--- config.mk ---
export PLATFORM = asap7
export DESIGN_NAME = eth_txstate_ctrl_flat
export DESIGN_NICKNAME = d
export VERILOG_FILES = /design/src/rtl/eth_txstate_ctrl_pkg.sv /design/src/rtl/eth_txstate_ctrl_if.sv /design/src/rtl/eth_txstate_ctrl_ipg.sv /design/src/rtl/eth_txstate_ctrl.sv /design/src/flat_wrapper.sv
export SDC_FILE = /design/constraint.sdc
export NUM_CORES = 1
export LEC_CHECK = 0
export ABC_AREA = 1
export BUFFER_PORTS_ARGS = -buffer_cell BUFx2_ASAP7_75t_R
export CELL_PAD_IN_SITES_DETAIL_PLACEMENT = 2
export CELL_PAD_IN_SITES_GLOBAL_PLACEMENT = 2
export CORE_MARGIN = 2
export CORE_UTILIZATION = 21
export CORNER = BC
export CTS_BUF_LIST = BUFx4_ASAP7_75t_R BUFx8_ASAP7_75t_R BUFx16f_ASAP7_75t_R
export DETAILED_ROUTE_END_ITERATION = 16
export PLACE_DENSITY = 0.72
export SLEW_MARGIN = 20
export SYNTH_ARGS = -nofsm -noshare
export SYNTH_HDL_FRONTEND = slang
export SYNTH_SLANG_ARGS = --single-unit
--- constraint.sdc ---
# times in ps, capacitances in fF
create_clock -name MTxClk -period 226 [get_ports MTxClk]
set_clock_uncertainty 10 [all_clocks]
set_input_delay 45.2 -clock MTxClk [delete_from_list [all_inputs] [get_ports MTxClk]]
set_output_delay 45.2 -clock MTxClk [all_outputs]
set_load 5 [all_outputs]
--- src/rtl/eth_txstate_ctrl_pkg.sv ---
// Shared types and defaults for the Tx MAC state controller.
// The half-duplex datapath is present only when ETH_TX_HALF_DUPLEX_EN is defined.
package eth_txstate_ctrl_pkg;

  localparam int IPG_W_DEF = 7;

  typedef enum logic [3:0] {
    TX_IDLE     = 4'd0,
    TX_DEFER    = 4'd1,
    TX_IPG      = 4'd2,
    TX_PREAMBLE = 4'd3,
    TX_DATA0    = 4'd4,
    TX_DATA1    = 4'd5,
    TX_PAD      = 4'd6,
    TX_FCS      = 4'd7,
    TX_JAM      = 4'd8,
    TX_BACKOFF  = 4'd9
  } txState_t;

endpackage

--- src/rtl/eth_txstate_ctrl_if.sv ---
// Bundle between the Tx state controller, the host side and the nibble counter stage.
// Half-duplex members are always present; they are ignored unless ETH_TX_HALF_DUPLEX_EN is defined.
interface eth_txstate_ctrl_if
  import eth_txstate_ctrl_pkg::*;
  #(parameter int IPG_W = IPG_W_DEF);

  logic             TxStartFrm, TxEndFrm, CarrierSense, Collision, FullD, Pad, CrcEn;
  logic [IPG_W-1:0] IPGT, IPGR1, IPGR2;
  logic [15:0]      NibCnt;
  logic             NibCntEq7, NibCntEq15, NibbleMinFl, MaxFrame, ExcessiveDefer;
  logic             RetryMax, RandomEqByteCnt;

  logic             StateIdle, StateDefer, StateIPG, StatePreamble, StatePAD, StateFCS;
  logic             StateJam, StateBackOff, StateSFD;
  logic [1:0]       StateData;
  logic             StartDefer, StartIPG, StartFCS, StartJam, StartBackoff, TxAbort;
  txState_t         TxStateDbg;

  // Handshake: TxStartFrm is a level request with no ready; it is taken only in IDLE
  // (frame wins over carrier), and the host sees acceptance as StatePreamble rising.
  modport slave (
    input  TxStartFrm, TxEndFrm, CarrierSense, Collision, FullD, Pad, CrcEn,
           IPGT, IPGR1, IPGR2, NibCnt, NibCntEq7, NibCntEq15, NibbleMinFl,
           MaxFrame, ExcessiveDefer, RetryMax, RandomEqByteCnt,
    output StateIdle, StateDefer, StateIPG, StatePreamble, StatePAD, StateFCS,
           StateJam, StateBackOff, StateSFD, StateData,
           StartDefer, StartIPG, StartFCS, StartJam, StartBackoff, TxAbort, TxStateDbg
  );

  modport master (
    output TxStartFrm, TxEndFrm, CarrierSense, Collision, FullD, Pad, CrcEn,
           IPGT, IPGR1, IPGR2, NibCnt, NibCntEq7, NibCntEq15, NibbleMinFl,
           MaxFrame, ExcessiveDefer, RetryMax, RandomEqByteCnt,
    input  StateIdle, StateDefer, StateIPG, StatePreamble, StatePAD, StateFCS,
           StateJam, StateBackOff, StateSFD, StateData,
           StartDefer, StartIPG, StartFCS, StartJam, StartBackoff, TxAbort, TxStateDbg
  );

endinterface

--- src/rtl/eth_txstate_ctrl_ipg.sv ---
// Inter-packet-gap compare: decides when IPG is complete and when carrier sends us back to DEFER.
module eth_txstate_ctrl_ipg
  import eth_txstate_ctrl_pkg::*;
  #(parameter int IPG_W = IPG_W_DEF)
  (
    input  logic [IPG_W-1:0] NibCntLow,
    input  logic [IPG_W-1:0] IPGT,
    input  logic [IPG_W-1:0] IPGR1,
    input  logic [IPG_W-1:0] IPGR2,
    input  logic             CarrierSense,
    input  logic             HalfDup,
    input  logic             B2b,
    output logic             IpgDone,
    output logic             IpgToDefer
  );

  logic useIpgt;

  // Back-to-back or full-duplex gaps use the single IPGT; otherwise the two-part rule applies.
  assign useIpgt    = ~HalfDup | B2b;
  assign IpgDone    = useIpgt ? (NibCntLow >= IPGT) : (NibCntLow >= IPGR2);
  assign IpgToDefer = ~useIpgt & CarrierSense & (NibCntLow < IPGR1);

endmodule

--- src/rtl/eth_txstate_ctrl.sv ---
// Tx MAC state machine: one-hot state and Start* strobes for the nibble counter stage.
// Half-duplex (carrier/collision/jam/backoff) logic is built only with ETH_TX_HALF_DUPLEX_EN.
module eth_txstate_ctrl
  import eth_txstate_ctrl_pkg::*;
  #(parameter int IPG_W = IPG_W_DEF)
  (
    input logic MTxClk,
    input logic Reset_n,
    eth_txstate_ctrl_if.slave bus
  );

  txState_t state, nextState;
  logic     abortNext, txAbortQ, b2b;
  logic     halfDup, carrierSense, collision, retryMax, backoffDone;
  logic     ipgDone, ipgToDefer, sending, unusedBits;

`ifdef ETH_TX_HALF_DUPLEX_EN
  assign halfDup      = ~bus.FullD;
  assign carrierSense = bus.CarrierSense & halfDup;
  assign collision    = bus.Collision & halfDup;
  assign retryMax     = bus.RetryMax;
  assign backoffDone  = bus.RandomEqByteCnt;
  assign unusedBits   = ^bus.NibCnt[15:IPG_W];
`else
  assign halfDup      = 1'b0;
  assign carrierSense = 1'b0;
  assign collision    = 1'b0;
  assign retryMax     = 1'b0;
  assign backoffDone  = 1'b0;
  assign unusedBits   = ^{bus.NibCnt[15:IPG_W], bus.FullD, bus.CarrierSense, bus.Collision,
                          bus.RetryMax, bus.RandomEqByteCnt};
`endif

  eth_txstate_ctrl_ipg #(.IPG_W(IPG_W)) u_ipg (
    .NibCntLow    (bus.NibCnt[IPG_W-1:0]),
    .IPGT         (bus.IPGT),
    .IPGR1        (bus.IPGR1),
    .IPGR2        (bus.IPGR2),
    .CarrierSense (carrierSense),
    .HalfDup      (halfDup),
    .B2b          (b2b),
    .IpgDone      (ipgDone),
    .IpgToDefer   (ipgToDefer)
  );

  assign sending = (state == TX_PREAMBLE) | (state == TX_DATA0) | (state == TX_DATA1) |
                   (state == TX_PAD) | (state == TX_FCS);

  always_comb begin
    nextState = state;
    abortNext = 1'b0;
    if (!Reset_n) begin
      nextState = TX_DEFER;
    end else if (collision & sending) begin
      nextState = TX_JAM;
    end else begin
      case (state)
        TX_DEFER:
          if (bus.ExcessiveDefer & bus.TxStartFrm) abortNext = 1'b1;
          else if (~carrierSense)                  nextState = TX_IPG;
        TX_IPG:
          if (ipgToDefer)   nextState = TX_DEFER;
          else if (ipgDone) nextState = TX_IDLE;
        TX_IDLE:
          if (bus.TxStartFrm) nextState = TX_PREAMBLE;
          else if (carrierSense) nextState = TX_DEFER;
        TX_PREAMBLE:
          if (bus.NibCntEq15) nextState = TX_DATA0;
        TX_DATA0:
          nextState = TX_DATA1;
        TX_DATA1:
          if (~bus.TxEndFrm & ~bus.MaxFrame)      nextState = TX_DATA0;
          else if (bus.Pad & ~bus.NibbleMinFl)    nextState = TX_PAD;
          else                                    nextState = bus.CrcEn ? TX_FCS : TX_DEFER;
        TX_PAD:
          if (bus.NibbleMinFl) nextState = bus.CrcEn ? TX_FCS : TX_DEFER;
        TX_FCS:
          if (bus.NibCntEq7) nextState = TX_DEFER;
        TX_JAM:
          if (bus.NibCntEq7) begin
            nextState = retryMax ? TX_DEFER : TX_BACKOFF;
            abortNext = retryMax;
          end
        TX_BACKOFF:
          if (backoffDone) nextState = TX_DEFER;
        default:
          nextState = TX_DEFER;
      endcase
    end
  end

  // b2b remembers that a frame went out since the last idle/backoff, selecting IPGT for the gap.
  always_ff @(posedge MTxClk or negedge Reset_n) begin
    if (!Reset_n) begin
      state    <= TX_DEFER;
      txAbortQ <= 1'b0;
      b2b      <= 1'b0;
    end else begin
      state    <= nextState;
      txAbortQ <= abortNext;
      if (state == TX_PREAMBLE)                            b2b <= 1'b1;
      else if ((state == TX_IDLE) | (state == TX_BACKOFF)) b2b <= 1'b0;
    end
  end

  assign bus.StateIdle     = (state == TX_IDLE);
  assign bus.StateDefer    = (state == TX_DEFER);
  assign bus.StateIPG      = (state == TX_IPG);
  assign bus.StatePreamble = (state == TX_PREAMBLE);
  assign bus.StateData     = {state == TX_DATA1, state == TX_DATA0};
  assign bus.StatePAD      = (state == TX_PAD);
  assign bus.StateFCS      = (state == TX_FCS);
  assign bus.StateSFD      = (state == TX_PREAMBLE) & bus.NibCntEq15;
  assign bus.StartDefer    = (nextState == TX_DEFER) & (state != TX_DEFER);
  assign bus.StartIPG      = (nextState == TX_IPG)   & (state != TX_IPG);
  assign bus.StartFCS      = (nextState == TX_FCS)   & (state != TX_FCS);
  assign bus.TxAbort       = txAbortQ;
  assign bus.TxStateDbg    = state;

`ifdef ETH_TX_HALF_DUPLEX_EN
  assign bus.StateJam      = (state == TX_JAM);
  assign bus.StateBackOff  = (state == TX_BACKOFF);
  assign bus.StartJam      = (nextState == TX_JAM)     & (state != TX_JAM);
  assign bus.StartBackoff  = (nextState == TX_BACKOFF) & (state != TX_BACKOFF);
`else
  assign bus.StateJam      = 1'b0;
  assign bus.StateBackOff  = 1'b0;
  assign bus.StartJam      = 1'b0;
  assign bus.StartBackoff  = 1'b0;
`endif

endmodule

--- src/flat_wrapper.sv ---
// flat-port wrapper written by rule: the top's interface ports become plain ports
module eth_txstate_ctrl_flat import eth_txstate_ctrl_pkg::*;
#(parameter int IPG_W = IPG_W_DEF)
  (MTxClk, Reset_n, bus_TxStartFrm, bus_TxEndFrm, bus_CarrierSense, bus_Collision, bus_FullD, bus_Pad, bus_CrcEn, bus_IPGT, bus_IPGR1, bus_IPGR2, bus_NibCnt, bus_NibCntEq7, bus_NibCntEq15, bus_NibbleMinFl, bus_MaxFrame, bus_ExcessiveDefer, bus_RetryMax, bus_RandomEqByteCnt, bus_StateIdle, bus_StateDefer, bus_StateIPG, bus_StatePreamble, bus_StatePAD, bus_StateFCS, bus_StateJam, bus_StateBackOff, bus_StateSFD, bus_StateData, bus_StartDefer, bus_StartIPG, bus_StartFCS, bus_StartJam, bus_StartBackoff, bus_TxAbort, bus_TxStateDbg);
  eth_txstate_ctrl_if #(.IPG_W(IPG_W)) bus_i ();
  input logic MTxClk;
  input logic Reset_n;
  input wire logic [$bits(bus_i.TxStartFrm)-1:0] bus_TxStartFrm;
  input wire logic [$bits(bus_i.TxEndFrm)-1:0] bus_TxEndFrm;
  input wire logic [$bits(bus_i.CarrierSense)-1:0] bus_CarrierSense;
  input wire logic [$bits(bus_i.Collision)-1:0] bus_Collision;
  input wire logic [$bits(bus_i.FullD)-1:0] bus_FullD;
  input wire logic [$bits(bus_i.Pad)-1:0] bus_Pad;
  input wire logic [$bits(bus_i.CrcEn)-1:0] bus_CrcEn;
  input wire logic [$bits(bus_i.IPGT)-1:0] bus_IPGT;
  input wire logic [$bits(bus_i.IPGR1)-1:0] bus_IPGR1;
  input wire logic [$bits(bus_i.IPGR2)-1:0] bus_IPGR2;
  input wire logic [$bits(bus_i.NibCnt)-1:0] bus_NibCnt;
  input wire logic [$bits(bus_i.NibCntEq7)-1:0] bus_NibCntEq7;
  input wire logic [$bits(bus_i.NibCntEq15)-1:0] bus_NibCntEq15;
  input wire logic [$bits(bus_i.NibbleMinFl)-1:0] bus_NibbleMinFl;
  input wire logic [$bits(bus_i.MaxFrame)-1:0] bus_MaxFrame;
  input wire logic [$bits(bus_i.ExcessiveDefer)-1:0] bus_ExcessiveDefer;
  input wire logic [$bits(bus_i.RetryMax)-1:0] bus_RetryMax;
  input wire logic [$bits(bus_i.RandomEqByteCnt)-1:0] bus_RandomEqByteCnt;
  output wire logic [$bits(bus_i.StateIdle)-1:0] bus_StateIdle;
  output wire logic [$bits(bus_i.StateDefer)-1:0] bus_StateDefer;
  output wire logic [$bits(bus_i.StateIPG)-1:0] bus_StateIPG;
  output wire logic [$bits(bus_i.StatePreamble)-1:0] bus_StatePreamble;
  output wire logic [$bits(bus_i.StatePAD)-1:0] bus_StatePAD;
  output wire logic [$bits(bus_i.StateFCS)-1:0] bus_StateFCS;
  output wire logic [$bits(bus_i.StateJam)-1:0] bus_StateJam;
  output wire logic [$bits(bus_i.StateBackOff)-1:0] bus_StateBackOff;
  output wire logic [$bits(bus_i.StateSFD)-1:0] bus_StateSFD;
  output wire logic [$bits(bus_i.StateData)-1:0] bus_StateData;
  output wire logic [$bits(bus_i.StartDefer)-1:0] bus_StartDefer;
  output wire logic [$bits(bus_i.StartIPG)-1:0] bus_StartIPG;
  output wire logic [$bits(bus_i.StartFCS)-1:0] bus_StartFCS;
  output wire logic [$bits(bus_i.StartJam)-1:0] bus_StartJam;
  output wire logic [$bits(bus_i.StartBackoff)-1:0] bus_StartBackoff;
  output wire logic [$bits(bus_i.TxAbort)-1:0] bus_TxAbort;
  output wire logic [$bits(bus_i.TxStateDbg)-1:0] bus_TxStateDbg;
  assign bus_i.TxStartFrm = bus_TxStartFrm;
  assign bus_i.TxEndFrm = bus_TxEndFrm;
  assign bus_i.CarrierSense = bus_CarrierSense;
  assign bus_i.Collision = bus_Collision;
  assign bus_i.FullD = bus_FullD;
  assign bus_i.Pad = bus_Pad;
  assign bus_i.CrcEn = bus_CrcEn;
  assign bus_i.IPGT = bus_IPGT;
  assign bus_i.IPGR1 = bus_IPGR1;
  assign bus_i.IPGR2 = bus_IPGR2;
  assign bus_i.NibCnt = bus_NibCnt;
  assign bus_i.NibCntEq7 = bus_NibCntEq7;
  assign bus_i.NibCntEq15 = bus_NibCntEq15;
  assign bus_i.NibbleMinFl = bus_NibbleMinFl;
  assign bus_i.MaxFrame = bus_MaxFrame;
  assign bus_i.ExcessiveDefer = bus_ExcessiveDefer;
  assign bus_i.RetryMax = bus_RetryMax;
  assign bus_i.RandomEqByteCnt = bus_RandomEqByteCnt;
  assign bus_StateIdle = bus_i.StateIdle;
  assign bus_StateDefer = bus_i.StateDefer;
  assign bus_StateIPG = bus_i.StateIPG;
  assign bus_StatePreamble = bus_i.StatePreamble;
  assign bus_StatePAD = bus_i.StatePAD;
  assign bus_StateFCS = bus_i.StateFCS;
  assign bus_StateJam = bus_i.StateJam;
  assign bus_StateBackOff = bus_i.StateBackOff;
  assign bus_StateSFD = bus_i.StateSFD;
  assign bus_StateData = bus_i.StateData;
  assign bus_StartDefer = bus_i.StartDefer;
  assign bus_StartIPG = bus_i.StartIPG;
  assign bus_StartFCS = bus_i.StartFCS;
  assign bus_StartJam = bus_i.StartJam;
  assign bus_StartBackoff = bus_i.StartBackoff;
  assign bus_TxAbort = bus_i.TxAbort;
  assign bus_TxStateDbg = bus_i.TxStateDbg;
  eth_txstate_ctrl #(.IPG_W(IPG_W)) u_core (.MTxClk(MTxClk), .Reset_n(Reset_n), .bus(bus_i));
endmodule
# [Word level (Yosys, flattened, before mapping)]
# Cells that the tools add are included.
[totals] register_bits=5 inputBits=53 out_inout_bits=21 wordCells=44
[classes] order_cmp=1 n_eq_ne=15 muxes=15 bitwise_logic=10 n_reduce_logical=1
[op_table] op="two-way mux 4 bit" count=10
[op_table] op="case mux 4 bit (10 select lines)" count=1
[op_table] op="equality test 4 x 3 -> 1 bit (second input constant)" count=5
[op_table] op="equality test 4 x 2 -> 1 bit (second input constant)" count=3
[op_table] op="equality test 4 x 1 -> 1 bit (second input constant)" count=2
[op_table] op="equality test 4 bit (second input constant)" count=2
[op_table] op="bitwise AND 1 bit" count=7
[op_table] op="greater-or-equal comparator 7 bit" count=1
[op_table] op="zero test 4 bit" count=1
[op_table] op="inequality test 4 x 1 -> 1 bit (second input constant)" count=1
[op_table] op="inequality test 4 x 2 -> 1 bit (second input constant)" count=1
[op_table] op="inequality test 4 x 3 -> 1 bit (second input constant)" count=1
[op_table] op="two-way mux 1 bit" count=3
[op_table] op="two-way mux 3 bit" count=1
[op_table] op="NOT 1 bit" count=3

# [Longest topological paths before layout]
# Gate-level depths: netlist (run 1).
[depth] depth_word=8 ltp_mapped=11 mapped_depth_nobuf=10

# [Modules after synthesis]
# A second synthesis (run 1) with hierarchy kept.
[hier_totals] cells_unflattened=195 hier_area_um2=21.214
[modules_own_cells] mod="eth_txstate_ctrl" n_inst=1 cells_per_inst=117 area_per_inst_um2=13.414 seq_area_each_um2=2.274
[modules_own_cells] mod="eth_txstate_ctrl_ipg" n_inst=1 cells_per_inst=78 area_per_inst_um2=7.800 seq_area_each_um2=0.000

# [Least setup slack after synthesis (run 1)]
# OpenSTA, ideal clock, no wires.
[synth_path] path_kind="reg2out" from="register u_core.state[2] (netlist: u_core.bus.TxStateDbg[2])" to="output bus_StartDefer" t_arrival_ps=200.4 required_ps=170.8 slack_ps=-29.6 path_stages_with_launch=9 n_path_buf=0 cell_sequence="DFFASRHQNx1 -> NAND2x2 -> NOR2x2 -> AOI21x1 -> NAND2x2 -> INVx3 -> AOI21x1 -> NAND2x2 -> NOR2x2"
[synth_via] elab_chain_len=5 elab_cells_between_ends=22 cone_classes="eq/ne (11); mux (9); bitwise (1); reduce/logical (1)"
[synth_rtl] element="start, declared" line="eth_txstate_ctrl.sv:12" rtl="txState_t state, nextState;"
[synth_rtl] element="start signal, assigned" line="eth_txstate_ctrl.sv:99" rtl="state <= nextState;"
[synth_rtl] element="equality test 4 x 2 -> 1 bit"
[synth_rtl] element="named net bus_StatePreamble" line="flat_wrapper.sv:29" rtl="output wire logic [$bits(bus_i.StatePreamble)-1:0] bus_StatePreamble;"
[synth_rtl] element="case mux 4 bit (10 select lines)" line="eth_txstate_ctrl.sv:57" rtl="case (state)"
[synth_rtl] element="two-way mux 4 bit" line="eth_txstate_ctrl.sv:52" rtl="if (!Reset_n) begin"
[synth_rtl] element="equality test 4 x 1 -> 1 bit" line="eth_txstate_ctrl.sv:114" rtl="assign bus.StartDefer = (nextState == TX_DEFER) & (state != TX_DEFER);"
[synth_rtl] element="bitwise AND 1 bit" line="eth_txstate_ctrl.sv:114"
[synth_rtl] element="end, declared" line="flat_wrapper.sv:36" rtl="output wire logic [$bits(bus_i.StartDefer)-1:0] bus_StartDefer;"
# The timed path passes the listed nets, and every way through them passes these cells.

# [Final worst setup path (run 1)]
[layout_path] from="register u_core.state[2] (netlist: u_core.bus.TxStateDbg[2])" to="output bus_StartDefer"
[layout_via] elab_chain_len=5 elab_cells_between_ends=22 cone_classes="eq/ne (11); mux (9); bitwise (1); reduce/logical (1)"
[layout_rtl] element="equality test 4 bit, or another cell as far along"
[layout_rtl] element="case mux 4 bit (10 select lines)" line="eth_txstate_ctrl.sv:57"
[layout_rtl] element="two-way mux 4 bit" line="eth_txstate_ctrl.sv:52"
[layout_rtl] element="equality test 4 x 1 -> 1 bit" line="eth_txstate_ctrl.sv:114"
[layout_rtl] element="bitwise AND 1 bit *" line="eth_txstate_ctrl.sv:114"
# Every way passes the cells marked *; elsewhere a longest branch is shown, timed or not.

==> flow_summary_export.csv, run 1 <==
group,metric,value,unit
synthesis,ys_warn_count,1,
synthesis,synth_compound_area_share,16.7,%
timing,worst_slew_pin_slew,38.9,ps
critical_path,crit_slowest_cell,"DFFASRHQNx1",
clocking,cts_buffers,3,
layout,syn2layout_area_growth,59.4,%
layout,num_antenna_cells,0,
run,maxCapViolations,0,
clocking,h-tree-depth,1,
timing,finalCriticalPeriod,280,ps
clocking,clk_pin_slew,8,ps
critical_path,crit_path_max_fanout,5,
critical_path,end_kind,"primary output",
power,power.static_leakage,15.7,nW
clocking,cts_tree,"built",
status,violations,"setup timing",
timing,finalCritPeriodShare,124,%
global_routing,grt_pass1_vias,1328,
synthesis,synth-xor-area-share,4.41,%
floorplanning,core,66.9,um^2
critical_path,cp.arrival,225,ps
floorplanning,rows,30,
synthesis,syn_avg_cell_area,0.109,um^2
timing,slew_viol_final,0,
synthesis,synth_common_cells,"NOR2x1, INVx1, NAND2x1",
route,wl_m4,56,um
status,status,"complete, but fails checks",
floorplanning,die_w,12.3,um
route,vias,1253,
layout,nFillCells,434,
synthesis,ys.flop_type,"DFFASRHQNx1",
min_path,hold_path.class,"input port to async pin",
timing,fmax,3.57,GHz
synthesis,syn_inst,133,
synthesis,ys_ff_latch,5,
critical_path,critPathRequiredTime,171,ps
critical_path,crit_family,"buffers and inverters",
synthesis,postSynth.asyncResetShare,100,%
timing,layout_setup_ws,-53.7,ps
place,dpl-instance-area,21.8,um^2
route,viasPerCell,4.62,
clocking,cts_buffer_depth,2,
route,route.detailed.drc,0,
clocking,clock-sinks,5,
critical_path,reg2reg_from,"u_core.bus.TxStateDbg[0]",
synthesis,synth_top_area_share,13.0,%
clocking,cts_root_buffer,"BUFx4",
clocking,clock_latency,34,ps
global_routing,grt_max_degree,12,
timing,hold_viol,0,
synthesis,ys_seq_area_share,13.0,%
synthesis,synth_comb_area_leader,"simple AND/OR/NAND/NOR gates",
synthesis,synth_most_common_cell,"NOR2x1",
timing,hold_slack,11.5,ps
power,total_power,0.387,mW
place,dpl.hpwl,379,um
floorplanning,boundaryPins,74,
place,gp_congestion,0.556,
critical_path,path_buf_inv,4,
timing,rsz0062_at_grt,"yes",
critical_path,slowest_delay,46,ps
route,wl_m2,142,um
place,portBuffers,41,
route,drt-total-wl,403,um
critical_path,critPathLaunch,"u_core.bus.TxStateDbg[2]",
synthesis,synth_area_leaders,"DFFASRHQNx1, NOR2x1, NOR2x2",
floorplanning,die_area,152,um^2
route,drt.antenna.violating_nets,0,
timing,setup_viol,5,
global_routing,grt-ovfl-total,0,
critical_path,crit_chain,"BUFx3 > NAND2x2 > BUFx6f > NOR2x2 > AOI22x1 > NAND2x1 > INVx2 > AOI21x1 > NAND2x2 > NOR2x2 > BUFx6f",
layout,final_cell_area,23.2,um^2
power,power_density,16700,nW/um^2
floorplanning,start_util,21.7,%
synthesis,synthAdderAreaFrac,0,%
timing,slew_headroom,87.9,%
global_routing,grt_pass1_wl,637,um
layout,drive_gt1_share,56.9,%
route,first_pass_iters,2,
synthesis,syn_area,14.6,um^2
floorplanning,dieHeight,12.3,um
global_routing,grt.total_usage,3.25,%
route,drt_iter0_drc,11,
synthesis,synth.largest_area_cell,"DFFASRHQNx1",
critical_path,start_kind,"register",
critical_path,worstSetupPathType,"register to primary output",
synthesis,netlist-cell-type-count,28,
layout,fin_nets,265,
route,wl_m3,184,um
power,ir_drop,2.19,mV
route,wl_per_cell,1.49,um
synthesis,yosys.area_share.simple,52.0,%
-- worst paths after layout --
kind                                            endpoint  slack (ps)  cells after the start
worst max-delay path                      bus_StartDefer         -54                     11
worst min-delay path            u_core.bus.TxStateDbg[3]          11                      2
worst max register to register  u_core.bus.TxStateDbg[1]          37                     10
worst min register to register  u_core.bus.TxStateDbg[3]          65                      3
max in group asynchronous       u_core.bus.TxStateDbg[0]         174                      2
min in group MTxClk             u_core.bus.TxStateDbg[1]          34                      4
-- flip-flops by register name, summed over array words and instances, names as in the netlist --
register               flops
u_core.bus.TxStateDbg      4
u_core.bus.TxAbort         1
-- worst reg2reg max path: stages, from the launching register on --
cell	delay, ps
DFFASRHQNx1	41
BUFx6f	18
INVx6	9
NOR2x2	9
BUFx3	14
AND2x4	15
NAND2x2	8
AOI21x1	11
BUFx3	15
OAI21x1	8
AOI21x1	15
-- what timing repair did --
| action | in CTS | in global routing |
|---|---|---|
| endpoints found under the setup margin | 6 | 6 |
| hold buffers | 0 | 0 |
| pin swaps | 9 | 13 |
| endpoints found under the hold margin | 0 | 0 |
| resized for setup | 20 | 3 |
| setup buffers | 1 | 5 |
-- per-stage QoR --
stage / utilization, % / setup TNS, ps / setup slack, ps / cells
2_1_floorplan: - / -88.6 / -29.6 / 140
3_3_place_gp: 32.6 / -89.5 / -30.7 / 263
3_5_place_dp: 32.6 / -92.2 / -31.8 / 263
4_1_cts: 34.2 / -169 / -56.6 / 268
5_1_grt: 34.7 / -214 / -62.6 / 271
6_report: 34.7 / -175 / -53.7 / 271
-- cells by family (layout without fill, tap and decap cells) --
group / after synthesis / in the layout
and+or+nand+nor: 69 / 69
xor gates and xnor gates: 4 / 4
buffers and inverters: 32 / 103
other: 2 / 9
AOI/OAI and AO/OA: 21 / 21
DFF: 5 / 5
-- where the power goes --
| group | internal [mW] | switching, mW | total (mW) |
|---|---|---|---|
| Clock | 0.0418 | 0.0142 | 0.0560 |
| Combinational | 0.129 | 0.169 | 0.299 |
| Sequential | 0.0300 | 0.00258 | 0.0326 |
-- final cells by class --
class	count	area, um^2	share of cell area, %
tap	60	1.75	7.54
multi-input combinational	94	10.8	46.4
sequential	5	1.90	8.17
clock buffer	4	0.408	1.76
tie	9	0.394	1.70
timing repair buffer	73	6.56	28.3
inverter	26	1.43	6.16
-- metal layers --
metal  vias to the layer above  GRT usage, %  share of wire [%]
M1                         543             -                  -
M6                           0             0                  0
M5                           0          1.16                4.7
M2                         631          6.12                 35
M7                           -             0                  0
M4                          19          2.13                 14
M3                          60          6.48                 46
-- cell usage in the layout (no fill, tap or decap), types with 2 or more instances in the layout --
master       count
BUFx2           36
BUFx3           25
NOR2x1          21
INVx1           16
NAND2x1         13
NOR2x2          12
BUFx6f          12
NAND2x2         10
AOI21x1          8
OAI21x1          7
DFFASRHQNx1      5
TIEHIx1          5
INVx3            4
INVx2            4
AND2x2           4
XOR2x2           4
TIELOx1          4
BUFx4            4
NOR3x1           3
AO21x1           3
AND3x1           2
Power figures use the tool's default switching activity.
==> run 2, diff against run 1 <==
--- a/config.mk
+++ b/config.mk
@@ -7,14 +7,12 @@
 export LEC_CHECK = 0
 export ABC_AREA = 1
 export BUFFER_PORTS_ARGS = -buffer_cell BUFx2_ASAP7_75t_R
-export CELL_PAD_IN_SITES_DETAIL_PLACEMENT = 2
-export CELL_PAD_IN_SITES_GLOBAL_PLACEMENT = 2
-export CORE_MARGIN = 2
-export CORE_UTILIZATION = 21
+export CORE_MARGIN = 1
+export CORE_UTILIZATION = 40
 export CORNER = BC
 export CTS_BUF_LIST = BUFx4_ASAP7_75t_R BUFx8_ASAP7_75t_R BUFx16f_ASAP7_75t_R
 export DETAILED_ROUTE_END_ITERATION = 16
-export PLACE_DENSITY = 0.72
+export PLACE_DENSITY = 0.74
 export SLEW_MARGIN = 20
 export SYNTH_ARGS = -nofsm -noshare
 export SYNTH_HDL_FRONTEND = slang
==> run 2 against run 1 <==
Net effect: the flow still finishes with violations (setup timing); non-clock buffer count decreased by 1; die area is 58% lower; worst hold slack lost 0.084 ps; setup slack better by 1.4 ps; clock-buffer cell count unchanged; routed wire length fell by 24%; core utilization is 29 points higher; highest routed layer unchanged; via count decreased by 2.5%; combinational power rose by 1%; largest power group unchanged.
==> flow_summary_export.csv, run 2 (synthesized netlist as in run 1, its figures left out) <==
group,metric,value,unit
clocking,cts_buffers,3,
critical_path,worst_path_most_repeated_cell,"BUFx6f",
layout,layout_common_cells,"BUFx2, BUFx3, NOR2x1",
critical_path,end_kind,"primary output",
place,dp_cells,246,
power,ir_drop,3.87,mV
route,route.detailed.drc,0,
layout,drive_gt1_share,56.2,%
layout,nFillCells,182,
route,vias,1222,
critical_path,crit_slowest_cell,"DFFASRHQNx1",
critical_path,rrSetupSlack,41,ps
place,portBuffers,41,
layout,largest_register_ffs,4,
timing,setup_viol,4,
route,drt-total-wl,308,um
critical_path,critPathRequiredTime,171,ps
place,dpl.hpwl,283,um
place,pre_cts_slack,-23.9,ps
timing,hold_viol,0,
min_path,hold_path.class,"input port to async pin",
timing,fin_setup_tns,-156,ps
critical_path,worstSetupPathType,"register to primary output",
status,status,"complete, but fails checks",
global_routing,m2_usage,10.5,%
layout,seqCellArea,1.90,um^2
route,first_pass_iters,2,
route,drt_iter0_drc,13,
floorplanning,core,35.6,um^2
run,maxCapViolations,0,
critical_path,cp.arrival,223,ps
critical_path,reg2reg_from,"u_core.bus.TxStateDbg[0]",
critical_path,start_kind,"register",
global_routing,grt-ovfl-total,0,
timing,fmax,3.59,GHz
status,violations,"setup timing",
route,viasPerCell,4.81,
floorplanning,boundaryPins,74,
global_routing,grt_max_degree,12,
critical_path,critPathLaunch,"u_core.bus.TxStateDbg[2]",
global_routing,use_m4,4.28,%
layout,num_antenna_cells,0,
power,power_density,17200,nW/um^2
global_routing,grt_pass1_wl,531,um
power,power.static_leakage,15.6,nW
layout,multi_input_area,10.8,um^2
layout,finish.utilization,63.9,%
layout,syn2layout_area_growth,56.4,%
layout,fin_cells,254,
global_routing,grt.total_usage,6.30,%
timing,slew_headroom,87.2,%
clocking,ctsHoldBuffers,0,
floorplanning,die_area,64.5,um^2
timing,rsz0062_at_grt,"yes",
global_routing,busiest_layer,"M3",
floorplanning,rows,22,
floorplanning,dieHeight,8.03,um
timing,worst_slew_pin_slew,41.0,ps
critical_path,crit_chain,"BUFx6f > NAND2x2 > BUFx6f > OR4x1 > NAND2x1 > INVx1 > NAND2x1 > OAI21x1 > NOR2x2 > BUFx6f",
clocking,clock_latency,33,ps
route,drt.antenna.violating_nets,0,
critical_path,crit_path_max_fanout,5,
layout,fin_nets,264,
power,total_power,0.391,mW
timing,finalCritPeriodShare,123,%
layout,final_cell_area,22.8,um^2
clocking,clk_pin_slew,8,ps
timing,finalCriticalPeriod,278,ps
floorplanning,start_util,40.9,%
place,gp_congestion,0.516,
route,wl_per_cell,1.21,um
critical_path,r2r.worst_path.cells,10,
global_routing,grtUsagem3,14.1,%
clocking,cts_root_buffer,"BUFx4",
clocking,cts_tree,"built",
timing,layout_setup_ws,-52.3,ps
floorplanning,die_w,8.03,um
place,dpl-instance-area,21.3,um^2
timing,hold_slack,11.4,ps
layout,layout_commonest_cell,"BUFx2",
critical_path,reg2reg_to,"u_core.bus.TxStateDbg[1]",
clocking,clock-sinks,5,
timing,slew_viol_final,0,
critical_path,slowest_delay,41,ps
clocking,cts_buffer_depth,2,
clocking,h-tree-depth,1,
global_routing,grt_pass1_vias,1322,
run 2: cell types whose count changed in the layout (fill, tap and decap cells not counted):
cell,change
BUFx3,-2
BUFx6f,+2
BUFx2,-1
INVx1,+1
INVx2,-1
NAND2x1,+1
NAND2x2,-1
NOR2x1,-1
NOR2x2,+1
run 2: layout make-up:
class                           count  share of cell area (%)
Clock buffer                        4                    1.79
Tie cell                            9                    1.73
Inverter                           26                    6.21
Multi-Input combinational cell     94                    47.3
Sequential cell                     5                    8.33
Timing Repair Buffer               72                    29.0
Tap cell                           44                    5.64
run 2: how the worst max path moves through the flow:
stage / slack (ps) / end
global placement: -22 / bus_StartFCS
finish: -52 / bus_StartFCS
floorplan: -30 / bus_StartDefer
CTS: -54 / bus_StartIPG
global route: -59 / bus_StartIPG
detailed placement: -24 / bus_StartFCS
run 2: layer usage:
metal / part of all wire, % / wire length, um
M2: 32 / 100
M3: 52 / 159
M4: 11 / 34
M5: 4.5 / 14
M6: 0 / 0
M7: 0 / 0
run 2: timing repair:
| item | 4_1_cts | 5_1_grt |
|---|---|---|
| resized for setup | 18 | 5 |
| cloned | 0 | 0 |
| pin swaps | 13 | 9 |
| setup buffers | 3 | 2 |
| endpoints found under the hold margin | 0 | 0 |
| endpoints found under the setup margin | 5 | 7 |
run 2: critical path, delay by kind of cell, from the launching register on:
| kind | cells | cell delay, ps |
|---|---|---|
| buffers and inverters | 4 | 58 |
| and+or+nand+nor | 5 | 72 |
| AOI/OAI and AO/OA | 1 | 16 |
| DFF | 1 | 41 |
run 2: where the power goes:
group,switching (mW),internal (mW)
Combinational,0.169,0.134
Sequential,0.00232,0.0300
Clock,0.0139,0.0418
Total,0.185,0.206
==> run 3, diff against run 2 <==
--- a/config.mk
+++ b/config.mk
@@ -13,6 +13,7 @@
 export CTS_BUF_LIST = BUFx4_ASAP7_75t_R BUFx8_ASAP7_75t_R BUFx16f_ASAP7_75t_R
 export DETAILED_ROUTE_END_ITERATION = 16
 export PLACE_DENSITY = 0.74
+export SKIP_CTS_REPAIR_TIMING = 1
 export SLEW_MARGIN = 20
 export SYNTH_ARGS = -nofsm -noshare
 export SYNTH_HDL_FRONTEND = slang
==> run 3 against run 2 <==
Net effect: the run still ends with setup timing unresolved; register-to-register slack lost 3 ps; non-clock buffer count decreased by 1; via count grew 0.41%; clock power is essentially flat; cell count is 0.39% lower; die area stayed put; core utilization shrank 0.49 points; critical path type unchanged.
==> flow_summary_export.csv, run 3 (synthesized netlist as in run 1, its figures left out) <==
group,metric,value,unit
power,pwr-share-comb,77.5,%
route,viasPerCell,4.85,
layout,seqCellArea,1.90,um^2
critical_path,start_kind,"register",
timing,fmax,3.57,GHz
route,first_pass_iters,2,
power,p_switching,0.184,mW
clocking,cts_buffer_depth,2,
power,p_sw_share,47.0,%
power,power.static_leakage,15.5,nW
critical_path,crit_path_max_fanout,6,
clocking,cts_buffers,3,
layout,layout_common_cells,"BUFx2, BUFx3, NOR2x1",
place,pre_cts_slack,-23.9,ps
critical_path,critPathRequiredTime,171,ps
run,maxCapViolations,0,
global_routing,grt.total_usage,6.21,%
layout,nFillCells,185,
timing,finalCriticalPeriod,280,ps
power,clockPowerShare,14.3,%
floorplanning,die_area,64.5,um^2
timing,layout_setup_ws,-53.8,ps
status,status,"complete, but fails checks",
floorplanning,rows,22,
place,gp_congestion,0.516,
place,dp_cells,246,
clocking,cts_root_buffer,"BUFx4",
critical_path,worstSetupPathType,"register to primary output",
power,power.internal,0.207,mW
floorplanning,dieHeight,8.03,um
route,drt_iter0_drc,8,
floorplanning,core,35.6,um^2
timing,finalCritPeriodShare,124,%
floorplanning,start_util,40.9,%
place,dpl.hpwl,283,um
status,violations,"setup timing",
route,route.detailed.drc,0,
power,ir_drop,3.95,mV
global_routing,grt_max_degree,12,
timing,hold_viol,0,
power,power_frac_seq,8.3,%
floorplanning,die_w,8.03,um
clocking,cts_tree,"built",
timing,worst_slew_pin_slew,38.7,ps
critical_path,cp.arrival,225,ps
route,drt-total-wl,299,um
clocking,clk_pin_slew,8,ps
min_path,hold_path.class,"input port to async pin",
clocking,h-tree-depth,1,
route,wl_per_cell,1.18,um
place,portBuffers,41,
layout,num_antenna_cells,0,
critical_path,end_kind,"primary output",
global_routing,grt_pass1_wl,523,um
layout,largest_register_ffs,4,
layout,fin_nets,263,
critical_path,crit_slowest_cell,"DFFASRHQNx1",
layout,fin_cells,253,
route,drt.antenna.violating_nets,0,
layout,multi_input_area,10.7,um^2
layout,syn2layout_area_growth,55.2,%
clocking,clock-sinks,5,
global_routing,grt_pass1_vias,1294,
critical_path,slowest_delay,41,ps
timing,slew_headroom,87.9,%
critical_path,crit_chain,"BUFx6f > NAND2x2 > NOR3x1 > AOI21x1 > INVx2 > NOR2x1 > NAND2x1 > OAI21x1 > NOR2x2 > BUFx6f",
timing,setup_viol,4,
layout,layout_commonest_cell,"BUFx2",
global_routing,grt-ovfl-total,0,
route,vias,1227,
clocking,clock_latency,33,ps
layout,drive_gt1_share,55.5,%
critical_path,worst_path_most_repeated_cell,"BUFx6f",
floorplanning,boundaryPins,74,
timing,rsz0062_at_grt,"yes",
timing,slew_viol_final,0,
power,power_density,17300,nW/um^2
==> run 3: worst paths after layout <==
kind                                          startpoint                       end  slack [ps]  cells after the start
max in group asynchronous                        Reset_n  u_core.bus.TxStateDbg[0]         174                      2
worst max-delay path            u_core.bus.TxStateDbg[2]              bus_StartFCS         -54                     10
worst max register to register  u_core.bus.TxStateDbg[1]  u_core.bus.TxStateDbg[0]          38                     10
min in group MTxClk                              Reset_n  u_core.bus.TxStateDbg[1]          31                      4
worst min-delay path                             Reset_n  u_core.bus.TxStateDbg[3]          12                      2
worst min register to register  u_core.bus.TxStateDbg[3]  u_core.bus.TxStateDbg[3]          65                      3
==> run 3: per-layer routing <==
layer,part of all wire [%],global-route usage (%),vias to the layer above,wire length (um)
M5,4.0,1.45,0,12
M7,0,0,-,0
M6,0,0,0,0
M2,34,10.6,613,103
M3,52,13.9,55,154
M4,9.4,4.09,20,28
M1,-,-,539,-
==> run 3: layout make-up <==
class	instances	share of cell area, %
Tap cell	44	5.68
Sequential cell	5	8.39
Multi-Input combinational cell	94	47.4
Inverter	26	6.26
Tie cell	9	1.74
Timing Repair Buffer	71	28.7
Clock buffer	4	1.81
==> run 3: worst max-delay path: cells and delay by family (launching register included) <==
family	cells	cell delay, ps
simple gates	5	61
compound gates	2	42
buf+inv	3	41
flops	1	41
==> run 3: through the flow <==
stage               setup TNS [ps]  hold slack, ps  power [mW]  util [%]  area, um^2
floorplan                    -88.6            9.41       0.226         -        14.9
global placement             -65.1            50.0       0.308      59.7        21.3
detailed placement           -70.4            51.0       0.311      59.7        21.3
CTS                           -187            11.5       0.368      60.9        21.7
finish                        -161            11.7       0.391      63.4        22.6
global route                  -188            11.9       0.403      63.4        22.6
==> run 3: power by group through the flow <==
stage | sequential (mW) | clock, mW | combinational (mW)
finish | 0.0323 | 0.0557 | 0.303
global route | 0.0326 | 0.0575 | 0.313
CTS | 0.0324 | 0.0561 | 0.279
detailed placement | 0.0328 | 0 | 0.279
global placement | 0.0327 | 0 | 0.276
floorplan | 0.0400 | 0 | 0.186
